===== src/rtl/stump_step_controller.sv =====
// stump_step_controller: host-driven STEP / RUN / DUTRESET sequencer that synthesises a slow DUT clock from clk.
// Breakpoint comparator is compiled in only when STUMP_STEP_BREAKPOINT_EN is defined.
module stump_step_controller (
  input  logic        clk,
  input  logic        reset,
  input  logic        cmd_valid,
  input  logic [1:0]  cmd_op,
  input  logic [15:0] cmd_count,
  output logic        cmd_ready,
  input  logic        bp_en,
  input  logic [15:0] bp_addr,
  input  logic        dut_fetch,
  input  logic [15:0] dut_addr,
  output logic        dut_clk,
  output logic        dut_reset,
  output logic        busy,
  output logic        bp_hit,
  output logic [31:0] cycle_count
);

  // Handshake: a command transfers on the clk edge where cmd_valid && cmd_ready are both high;
  // while busy only STOP is ready, so any other command simply waits with cmd_valid held.
  typedef enum logic [1:0] {
    IDLE   = 2'd0,
    CLK_HI = 2'd1,
    CLK_LO = 2'd2,
    RST_HI = 2'd3
  } state_t;

  localparam logic [1:0] OP_STOP     = 2'b00;
  localparam logic [1:0] OP_STEP     = 2'b01;
  localparam logic [1:0] OP_RUN      = 2'b10;
  localparam logic [1:0] OP_DUTRESET = 2'b11;

  state_t      state;
  state_t      state_nxt;
  logic [15:0] remaining;
  logic [15:0] remaining_nxt;
  logic        run_mode;
  logic        run_mode_nxt;
  logic        stop_pending;
  logic        stop_pending_nxt;
  logic        bp_hit_q;
  logic        bp_hit_nxt;
  logic [31:0] cycle_count_nxt;
  logic        bp_match;
  logic        accept;
  logic        cmd_stop;
  logic        halt;

  assign cmd_ready = (state == IDLE) || (cmd_op == OP_STOP);
  assign accept    = cmd_valid && cmd_ready;
  assign cmd_stop  = accept && (cmd_op == OP_STOP);
  assign busy      = (state != IDLE);

`ifdef STUMP_STEP_BREAKPOINT_EN
  assign bp_match = bp_en && dut_fetch && (dut_addr == bp_addr);

  always_ff @(posedge clk) begin
    if (reset) begin
      bp_hit_q <= 1'b0;
    end else begin
      bp_hit_q <= bp_hit_nxt;
    end
  end

  assign bp_hit = bp_hit_q;
`else
  logic unused_bp;
  assign bp_match  = 1'b0;
  assign bp_hit_q  = 1'b0;
  assign bp_hit    = 1'b0;
  assign unused_bp = ^{bp_en, bp_addr, dut_fetch, dut_addr, bp_hit_nxt};
`endif

  always_comb begin
    state_nxt        = state;
    remaining_nxt    = remaining;
    run_mode_nxt     = run_mode;
    stop_pending_nxt = stop_pending;
    bp_hit_nxt       = bp_hit_q;
    cycle_count_nxt  = cycle_count;
    halt             = 1'b0;
    case (state)
      IDLE: begin
        if (accept) begin
          case (cmd_op)
            OP_STEP: begin
              bp_hit_nxt = 1'b0;
              if (cmd_count != 16'd0) begin
                state_nxt       = CLK_HI;
                run_mode_nxt    = 1'b0;
                remaining_nxt   = cmd_count - 16'd1;
                cycle_count_nxt = cycle_count + 32'd1;
              end
            end
            OP_RUN: begin
              bp_hit_nxt      = 1'b0;
              state_nxt       = CLK_HI;
              run_mode_nxt    = 1'b1;
              remaining_nxt   = 16'd0;
              cycle_count_nxt = cycle_count + 32'd1;
            end
            OP_DUTRESET: begin
              state_nxt       = RST_HI;
              cycle_count_nxt = 32'd0;
            end
            default: begin
            end
          endcase
        end
      end
      CLK_HI: begin
        state_nxt = CLK_LO;
        if (cmd_stop) begin
          stop_pending_nxt = 1'b1;
        end
      end
      CLK_LO: begin
        // dut_reset still high here means this is the low half of a DUT reset pulse.
        if (dut_reset) begin
          state_nxt = IDLE;
        end else begin
          halt = bp_match || stop_pending || cmd_stop || (!run_mode && (remaining == 16'd0));
          if (bp_match) begin
            bp_hit_nxt = 1'b1;
          end
          if (halt) begin
            state_nxt        = IDLE;
            stop_pending_nxt = 1'b0;
          end else begin
            state_nxt       = CLK_HI;
            cycle_count_nxt = cycle_count + 32'd1;
            if (!run_mode) begin
              remaining_nxt = remaining - 16'd1;
            end
          end
        end
      end
      RST_HI: begin
        state_nxt = CLK_LO;
      end
      default: begin
        state_nxt = IDLE;
      end
    endcase
  end

  always_ff @(posedge clk) begin
    if (reset) begin
      state        <= IDLE;
      remaining    <= 16'd0;
      run_mode     <= 1'b0;
      stop_pending <= 1'b0;
      cycle_count  <= 32'd0;
      dut_clk      <= 1'b0;
      dut_reset    <= 1'b0;
    end else begin
      state        <= state_nxt;
      remaining    <= remaining_nxt;
      run_mode     <= run_mode_nxt;
      stop_pending <= stop_pending_nxt;
      cycle_count  <= cycle_count_nxt;
      dut_clk      <= (state_nxt == CLK_HI) || (state_nxt == RST_HI);
      dut_reset    <= (state_nxt == RST_HI) || (state == RST_HI);
    end
  end

endmodule

===== config.mk =====
export PLATFORM = asap7
export DESIGN_NAME = stump_step_controller
export DESIGN_NICKNAME = d
export VERILOG_FILES = /design/src/rtl/stump_step_controller.sv
export SDC_FILE = /design/constraint.sdc
export NUM_CORES = 1
export LEC_CHECK = 0
export ABC_AREA = 1
export BUFFER_PORTS_ARGS = -buffer_cell BUFx3_ASAP7_75t_R
export CELL_PAD_IN_SITES_DETAIL_PLACEMENT = 0
export CELL_PAD_IN_SITES_GLOBAL_PLACEMENT = 1
export CORE_ASPECT_RATIO = 0.6
export CORE_MARGIN = 1
export CORE_UTILIZATION = 45
export CORNER = TC
export CTS_CLUSTER_DIAMETER = 40
export DETAILED_ROUTE_END_ITERATION = 8
export GPL_TIMING_DRIVEN = 0
export PLACE_DENSITY_LB_ADDON = 0.08
export SLEW_MARGIN = 20
export SYNTH_ARGS = -nofsm -noshare
export SYNTH_HDL_FRONTEND = slang
export SYNTH_SLANG_ARGS = --single-unit
export TNS_END_PERCENT = 20

===== constraint.sdc =====
# times in ps, capacitances in fF
create_clock -name clk -period 420 [get_ports clk]
set_input_delay 0 -clock clk [delete_from_list [all_inputs] [get_ports clk]]
set_output_delay 0 -clock clk [all_outputs]
set_load 3 [all_outputs]

==> results of run 1 <==
[sequential cells by signal, indices dropped and copies added (netlist names)]
name	count
cycle_count	32
dut_reset	1
remaining	16
run_mode	1
state	2
stop_pending	1
[worst max-delay path: stages, from the launching register on]
cell and delay [ps]:
DFFHQNx1 84, INVx3 20, NOR2x2 22, INVx2 26
AND3x1 26, BUFx3 28, INVx3 25, BUFx2 43
AND3x1 39, NAND2x2 10, AOI21x1 12
[timing repair]
action                                 4_1_cts  5_1_grt
endpoints found under the hold margin       35        0
hold buffers                                21        0
resized for setup                            0        0
[metrics by stage]
step           util, %   power, W  std cells  hold slack (ps)  setup slack, ps
2_1_floorplan        -  0.0003332        624            16.73            110.8
3_5_place_dp     49.85  0.0003629        751            39.96            69.22
6_report         51.31  0.0004402        780            4.337            65.10
4_1_cts          51.31  0.0004424        780            2.661            66.92
3_3_place_gp     49.85  0.0003619        751            39.98            71.32
5_1_grt          51.31  0.0004559        780            3.599            50.99
[final timing paths]
check	startpoint	to
worst max-delay path	state[0]	cycle_count[2]
worst min-delay path	cmd_count[2]	remaining[2]
worst max register to register	state[0]	cycle_count[2]
worst min register to register	stop_pending	stop_pending
[cell usage after synthesis, drive strengths merged, types with 2 or more instances]
cell	instances
AND2	20
AND3	18
AO21	20
AO22	2
AOI21	62
BUF	24
DFFHQN	53
INV	84
NAND2	115
NAND3	9
NOR2	96
NOR3	9
OA21	7
OAI21	77
OR2	3
OR3	5
XNOR2	2
XOR2	13
[power groups by stage]
stage | Sequential (W) | Clock [W] | Combinational [W]
floorplan | 0.000172 | 0 | 0.000161
global placement | 0.000173 | 0 | 0.000189
detailed placement | 0.000173 | 0 | 0.000190
CTS | 0.000166 | 0.0000823 | 0.000194
global route | 0.000167 | 0.0000875 | 0.000202
finish | 0.000166 | 0.0000809 | 0.000193
[metal layers]
metal  wire [µm]  global-route usage, %  share of wire [%]
M6             0                      0                  0
M7             0                      0                  0
M3           596                  14.26                 38
M4            94                  1.884                6.0
M5            37                  1.760                2.4
M2           828                  26.30                 53
[layout make-up]
class | instances | share of cell area, %
buffer | 24 | 3.030
tie | 1 | 0.05378
tap | 72 | 2.582
inverter | 84 | 4.643
multi-input combinational | 462 | 61.94
clock inverter | 1 | 0.08964
clock buffer | 7 | 0.8605
sequential | 53 | 19.00
timing repair buffer | 76 | 7.798
[cell families after synthesis]
| logic type | synth area share, % |
|---|---|
| buffers and inverters | 8.653 |
| flip-flops | 21.43 |
| XOR/XNOR | 3.336 |
| AND/OR/NAND/NOR | 39.45 |
| AO/OA/AOI/OAI | 27.07 |
| other | 0.06066 |
==> out/qor.csv, run 1 <==
stage,metric,value,unit
grt,grt_pass1_vias,5013,
setup_path,cp.arrival,402,ps
setup_path,start_kind,register,
grt,grt_pass1_wl,2512,µm
run,maxCapViolCount,0,
power,switching_share,42.13,%
drt,wl_per_cell,1.995,µm
finish,area_growth,12.78,%
run_status,status,"finished, final reports clean",
place,post_dp_cell_area,79.02,µm²
clocking,clockRootBuffer,BUFx4,
yosys,syn-cell-area,72.11,µm²
power,power_density,5413,nW/µm²
setup_path,critPathKind,register to register,
grt,grt-ovfl-total,0,
timing,skew,3.993,ps
place,dpl.hpwl,1258,µm
finish,drive_gt1_share,29.10,%
clocking,path_clk_slew,31,ps
yosys,syn_area_per_cell,0.1156,µm²
setup_path,r2r_cells,10,
finish,final_cell_mix,"NOR2x1, INVx1, NAND2x1",
finish,fillers,891,
yosys,syn_nets,679,
grt,grt_usage,9.025,%
power,seqPwrFrac,37.7,%
floorplanning,die_h,11.81,µm
yosys,synth_ff_type,DFFHQNx1,
yosys,syn_inst,624,
finish,layout.nets,762,
yosys,synth.area.top_cells,"DFFHQNx1, OAI21x1, NOR2x1",
clocking,cts_buffers,5,
floorplanning,die_area,216.5,µm²
timing,relSlewSlack,67.53,%
floorplanning,ios,92,
drt,antenna_left,0,
place,portBuffers,55,
power,p_int,0.0002547,W
setup_path,required,467,ps
yosys,yosys_warnings,1,
timing,timing.fmax,2818,MHz
finish,final_area,81.33,µm²
finish,regArea,15.45,µm²
power,comb_power_share,43.9,%
place,finalWeightedCongestion,0.5794,
finish,insertedDiodeCount,0,
floorplanning,die_w,18.34,µm
power,ir_drop,0.001894,V
drt,avgViaCountPerCell,6.873,
floorplanning,rows,36,
drt,vias,5361,
timing,grt_setup_unrepaired,no,
yosys,seq_area_frac_synth,21.43,%
drt,drtIter0Drc,74,
clocking,clk_latency,61,ps
yosys,synth_largest_area_cell,DFFHQNx1,
setup_path,critPathCaptureType,register,
finish,final_common_cell,NOR2x1,
clocking,cts_setup_buffers,0,
power,pwr-share-clk,18.4,%
yosys,async_flop_share,0,%
power,p_sw,0.0001855,W
drt,wirelength,1556,µm
hold_path,hold_path_depth,5,
timing,tns,0,ps
drt,first_pass_iters,4,
clocking,cts_buffer_depth,2,
floorplanning,start_util,45.49,%
timing,hold_viol_final,0,
yosys,synth_cell_types,34,
setup_path,r2r_slack,65,ps
floorplanning,coreArea,158.5,µm²
timing,setup_violations,0,
power,power.static_leakage,72.56,nW
clocking,clock-sinks,53,
hold_path,min_path_type,input port to register,
drt,drc_errors,0,
grt,grt_max_degree,16,
timing,fin_crit,354.9,ps
yosys,ys_seq_elements,53,
finish,multi_input_area,50.37,µm²
clocking,cts_tree,built,
setup_path,cp_max_fo,10,
timing,tightestPinTransition,103.9,ps
timing,report.final.slew_viol_count,0,
yosys,yosysTopAreaCellShare,21.43,%
clocking,htreeDepth,2,
timing,period_share,84.50,%
(Power assumes the default switching activity.)
==> run 2, diff against run 1 <==
--- a/config.mk
+++ b/config.mk
@@ -11,7 +11,7 @@
 export CELL_PAD_IN_SITES_GLOBAL_PLACEMENT = 1
 export CORE_ASPECT_RATIO = 0.6
 export CORE_MARGIN = 1
-export CORE_UTILIZATION = 45
+export CORE_UTILIZATION = 40
 export CORNER = TC
 export CTS_CLUSTER_DIAMETER = 40
 export DETAILED_ROUTE_END_ITERATION = 8
==> constraint.sdc (replaced) <==
# times in ps, capacitances in fF
create_clock -name clk -period 300 [get_ports clk]
set_input_delay 0 -clock clk [delete_from_list [all_inputs] [get_ports clk]]
set_output_delay 0 -clock clk [all_outputs]
set_load 3 [all_outputs]
==> run 2 against run 1 <==
- routed wire length is 9.8% higher
- clock power is 61% higher
- non-clock buffer count is 43 higher
- combinational power is 72% higher
==> out/qor.csv, run 2 (synthesis results as in run 1) <==
stage,metric,value,unit
hold_path,hold_path_depth,5,
drt,wl_m4,102,µm
power,p_int,0.0004140,W
place,dp_slack,-54.02,ps
floorplanning,die_w,19.33,µm
finish,layout.nets,805,
timing,fin_crit,299.4,ps
setup_path,critPathCaptureType,register,
floorplanning,rows,38,
timing,worst_slack,0.5808,ps
power,switching_share,40.20,%
finish,regMostFlops,cycle_count,
power,power_density,7918,nW/µm²
setup_path,r2r_cells,8,
finish,regArea,15.48,µm²
run_status,status,"finished, final reports clean",
power,power.static_leakage,84.13,nW
power,seqPwrFrac,33.4,%
finish,area_growth,21.29,%
power,ir_drop,0.002664,V
setup_path,cp.arrival,346,ps
drt,wirelength,1708,µm
setup_path,timing.rr.start,state[0],
drt,first_pass_iters,2,
floorplanning,coreArea,177.3,µm²
clocking,path_clk_slew,32,ps
drt,drc_errors,0,
timing,grt_setup_unrepaired,yes,
power,comb_power_share,47.8,%
grt,grt_pass1_wl,2658,µm
drt,vias,5525,
finish,fin_cells,827,
place,portBuffers,55,
clocking,clock-sinks,53,
grt,grt_pass1_vias,5115,
finish,fillers,978,
floorplanning,ios,92,
finish,multi_input_area,50.93,µm²
place,dp.cells,755,
clocking,clockRootBuffer,BUFx4,
drt,antenna_left,0,
drt,maxUsedRoutingLayer,M5,
timing,tightestPinTransition,73.51,ps
setup_path,start_kind,register,
power,p_sw,0.0002784,W
floorplanning,die_h,12.40,µm
drt,wl_m2,919,µm
setup_path,required,347,ps
setup_path,cp_max_fo,10,
finish,final_common_cell,BUFx3,
clocking,clk_latency,62,ps
finish,insertedDiodeCount,0,
setup_path,critPathKind,register to register,
drt,avgViaCountPerCell,6.681,
place,finalWeightedCongestion,0.5720,
finish,largest_registers,"cycle_count: 32 flops, remaining: 16 flops, state: 2 flops",
hold_path,min_path_type,input port to register,
grt,grt-ovfl-total,0,
timing,timing.fmax,3340,MHz
grt,grt_max_degree,16,
drt,wl_per_cell,2.065,µm
hold_path,hp-start,cmd_count[2],
setup_path,timing.rr.end,cycle_count[27],
timing,report.final.slew_viol_count,0,
power,total_power,0.0006926,W
finish,utilization,49.33,%
finish,drive_gt1_share,34.49,%
hold_path,hold_end,remaining[2],
clocking,htreeDepth,2,
timing,relSlewSlack,77.03,%
grt,grt_usage,8.962,%
run,maxCapViolCount,0,
clocking,cts_tree,built,
timing,hold_viol_final,0,
floorplanning,start_util,40.67,%
drt,m3_length,646,µm
timing,period_share,99.81,%
finish,final_cell_mix,"BUFx3, NOR2x1, INVx1",
power,pwr-share-clk,18.8,%
place,dpl.hpwl,1303,µm
drt,drtIter0Drc,62,
clocking,cts_buffer_depth,2,
floorplanning,die_area,239.7,µm²
timing,setup_violations,0,
timing,skew,4.595,ps
finish,largest_register_ffs,32,
clocking,cts_buffers,5,
setup_path,r2r_slack,0.6,ps
[run 2: area by class of cell]
type	instances	area share [%]
multi-input cells	462	58.23
flip-flops and latches	53	17.70
repair buffers	120	12.37
inverters	84	4.401
plain buffers	23	3.634
well taps	76	2.534
clock buffers	8	1.084
tie cells	1	0.05001
[run 2: power groups by stage]
stage	sequential, W	combinational, W	clock [W]
6_report	0.000231	0.000331	0.000130
2_1_floorplan	0.000241	0.000226	0
4_1_cts	0.000232	0.000318	0.000132
3_5_place_dp	0.000242	0.000267	0
3_3_place_gp	0.000242	0.000266	0
5_1_grt	0.000232	0.000345	0.000138
[run 2: worst max-delay path by stage]
stage,startpoint,end,slack (ps),cells after the start
after detailed placement,state[0],cycle_count[2],-54,10
after global routing,remaining[5],cycle_count[2],-11,11
after CTS,remaining[3],cycle_count[6],-3,11
final,state[0],cycle_count[27],0.6,8
after global placement,state[0],cycle_count[21],-50,10
after floorplan,remaining[10],cycle_count[18],-6,10
[run 2: critical path, cell delays in order (launching register included)]
cell,delay [ps]
DFFHQNx2,75
BUFx4f,31
AND2x2,27
INVx2,20
NOR3x2,29
NOR3x2,30
BUFx6f,35
NAND2x2,13
AOI21x1,13
[run 2: repair_timing]
action                                  CTS  global route
pin swaps                                15            14
gates resized for setup                  34            13
setup buffers                            31            10
hold endpoints to repair                 35             0
gates cloned                              3             0
hold buffers                             21             0
endpoints found under the setup margin   49            49
[run 2: routing by layer]
| metal | up-vias | global-route usage, % |
|---|---|---|
| M1 | 2228 | - |
| M2 | 3026 | 26.41 |
| M3 | 236 | 13.85 |
| M4 | 35 | 2.148 |
| M5 | 0 | 1.753 |
| M6 | 0 | 0 |
| M7 | - | 0 |
[run 2: stage by stage]
| stage | area (µm²) | setup TNS [ps] | hold slack [ps] |
|---|---|---|---|
| 2_1_floorplan | 72.11 | -169.0 | 16.73 |
| 3_3_place_gp | 79.14 | -1519 | 40.08 |
| 3_5_place_dp | 79.14 | -1639 | 40.07 |
| 4_1_cts | 85.89 | -39.01 | 0.3534 |
| 5_1_grt | 87.47 | -420.3 | 0.2790 |
| 6_report | 87.47 | 0 | 2.119 |
==> run 3, diff against run 2 <==
--- a/config.mk
+++ b/config.mk
@@ -11,8 +11,9 @@
 export CELL_PAD_IN_SITES_GLOBAL_PLACEMENT = 1
 export CORE_ASPECT_RATIO = 0.6
 export CORE_MARGIN = 1
-export CORE_UTILIZATION = 40
+export CORE_UTILIZATION = 41
 export CORNER = TC
+export CTS_BUF_LIST = BUFx8_ASAP7_75t_R
 export CTS_CLUSTER_DIAMETER = 40
 export DETAILED_ROUTE_END_ITERATION = 8
 export GPL_TIMING_DRIVEN = 0
==> run 3 against run 2 <==
- critical path type unchanged
- sequential cell count unchanged
- via count grew 2.4%
- highest routed layer unchanged
- critical endpoint is now cycle_count[5]
- worst hold slack better by 2.0 ps
- setup slack better by 4.1 ps
- sequential share of layout area up 0.13 points
- clock skew down 1.4 ps
- count of clock-buffer cells in the layout down 2
- die area down 2.1%
- routed wire length down 1.8%
- largest cell class unchanged
- maximum frequency increased by 1.4%
- total power shrank 0.22%
- critical path depth is 2 higher
==> out/qor.csv, run 3 (synthesis results as in run 1) <==
stage,metric,value,unit
setup_path,required,344,ps
clocking,clk_latency,51,ps
power,ir_drop,0.002397,V
setup_path,critPathCaptureType,register,
floorplanning,die_w,19.12,µm
timing,hold_viol_final,0,
drt,wl_m4,99,µm
grt,grt_pass1_vias,5055,
timing,worst_slack,4.676,ps
floorplanning,die_h,12.27,µm
setup_path,start_kind,register,
setup_path,path_buf_inv,2,
setup_path,worst_path_max_delay_cell,DFFHQNx1,
clocking,htreeDepth,2,
timing,period_share,98.44,%
finish,largest_register_ffs,32,
setup_path,timing.rr.start,remaining[4],
floorplanning,coreArea,170.5,µm²
hold_path,min_path_type,input port to register,
timing,tightestPinTransition,106.2,ps
grt,grt_util_m2,26.03,%
grt,grt_pass1_wl,2612,µm
timing,tns,0,ps
finish,final_area,86.74,µm²
finish,drive_gt1_share,33.69,%
place,post_dp_cell_area,79.08,µm²
setup_path,endpoint,cycle_count[5],
setup_path,cp.arrival,340,ps
floorplanning,ios,92,
grt,grt_max_degree,15,
grt,grt-busiest-layer,M2,
setup_path,r2r_cells,10,
clocking,cts_tree,built,
grt,use_m4,2.037,%
setup_path,critPathLaunch,remaining[4],
floorplanning,start_util,42.30,%
finish,largest_registers,"cycle_count: 32 flops, remaining: 16 flops, state: 2 flops",
place,portBuffers,55,
floorplanning,rows,37,
setup_path,cp_max_fo,10,
finish,layout.nets,803,
setup_path,crit_chain,NAND2x2 -> NOR2x2 -> NAND3x1 -> NOR2x1 -> OAI21x1 -> OAI21x1 -> BUFx4f -> BUFx4f -> OAI21x1 -> AOI21x1,
finish,regMostFlops,cycle_count,
timing,grt_setup_unrepaired,yes,
finish,final_cell_mix,"BUFx3, NOR2x1, INVx1",
setup_path,r2r_slack,5,ps
place,dpl.hpwl,1298,µm
drt,wl_m2,891,µm
setup_path,crit_family,simple AND/OR/NAND/NOR gates,
setup_path,crit_cells,10,
clocking,cts_buffers,5,
timing,skew,3.243,ps
run,maxCapViolCount,0,
setup_path,cpPeakStageDelay,65,ps
clocking,cts_buffer_depth,2,
drt,drc_errors,0,
drt,m3_length,649,µm
timing,fin_crit,295.3,ps
grt,grt_usage,8.858,%
place,dp_slack,-48.84,ps
drt,first_pass_iters,2,
clocking,clockRootBuffer,BUFx8,
setup_path,timing.rr.end,cycle_count[5],
place,finalWeightedCongestion,0.5757,
timing,relSlewSlack,66.80,%
finish,area_growth,20.28,%
power,power_density,7967,nW/µm²
grt,m3_usage,13.82,%
drt,vias,5658,
finish,final_common_cell,BUFx3,
timing,timing.fmax,3386,MHz
run_status,status,"finished, final reports clean",
timing,setup_violations,0,
finish,insertedDiodeCount,0,
drt,wirelength,1678,µm
drt,drtIter0Drc,46,
drt,antenna_left,0,
clocking,path_clk_slew,19,ps
timing,report.final.slew_viol_count,0,
clocking,clock-sinks,53,
power,power.static_leakage,83.25,nW
drt,avgViaCountPerCell,6.883,
setup_path,path_common_cell,OAI21x1,
setup_path,critPathKind,register to register,
drt,wl_per_cell,2.041,µm
floorplanning,die_area,234.7,µm²
grt,grt-ovfl-total,0,
[run 3: changes by cell type in the layout (fill, tap and decap cells not counted), moves of 2 or more]
cell / before / now
BUFx8: 0 / 6
BUFx6f: 13 / 6
NAND2x1: 76 / 78
BUFx4: 6 / 1
BUFx2: 29 / 17
BUFx12f: 6 / 4
BUFx3: 91 / 107
NAND2x2: 39 / 37
[run 3: worst reg2reg max path: stages, from the launching register on]
cell,delay [ps]
DFFHQNx1,65
NAND2x2,26
NOR2x2,19
NAND3x1,31
NOR2x1,19
OAI21x1,17
OAI21x1,15
BUFx4f,30
BUFx4f,34
OAI21x1,20
AOI21x1,15
[run 3: where the power goes]
group | switching [W] | internal, W | total (W)
Clock | 0.0000706 | 0.0000690 | 0.000140
Sequential | 0.00000901 | 0.000224 | 0.000233
Combinational | 0.000192 | 0.000127 | 0.000319
Total | 0.000271 | 0.000420 | 0.000691
[run 3: how the worst min path moves through the flow]
| stage | startpoint | end | slack [ps] | cells after the start |
|---|---|---|---|---|
| floorplan | cmd_count[0] | remaining[0] | 17 | 3 |
| global placement | cmd_count[0] | remaining[0] | 40 | 4 |
| detailed placement | cmd_count[0] | remaining[0] | 40 | 4 |
| CTS | cmd_op[1] | run_mode | 2 | 4 |
| global route | cmd_count[1] | remaining[1] | 5 | 5 |
| finish | cmd_op[1] | run_mode | 4 | 4 |
[run 3: metal layers]
metal	vias to the layer above	part of all wire (%)
M5	0	2.3
M6	0	0
M1	2223	-
M7	-	0
M2	3159	53
M4	41	5.9
M3	235	39
[run 3: area by class of cell]
cell class                      count  area, µm²
Sequential cell                    53      15.47
Clock buffer                        6      1.050
Fill cell                         951      83.73
Multi-Input combinational cell    462      50.81
Inverter                           84      3.835
Clock inverter                      1    0.04374
Buffer                             24      2.712
Tap cell                           74      2.158
Tie cell                            1    0.04374
Timing Repair Buffer              117      10.61
[run 3: what timing repair did]
item	4_1_cts	5_1_grt
cloned	2	0
endpoints found under the hold margin	8	0
pin swaps	15	16
setup endpoints to repair	49	47
hold buffers	7	0
resized for setup	18	9
setup buffers	26	27
[run 3: metrics by stage]
stage / hold slack (ps) / utilization [%] / power [W] / cells
2_1_floorplan: 16.73 / - / 0.0004664 / 624
6_report: 4.130 / 50.88 / 0.0006911 / 822
3_3_place_gp: 39.88 / 46.39 / 0.0005070 / 753
3_5_place_dp: 40.04 / 46.39 / 0.0005087 / 753
4_1_cts: 2.465 / 49.22 / 0.0006789 / 795
5_1_grt: 4.860 / 50.88 / 0.0007127 / 822
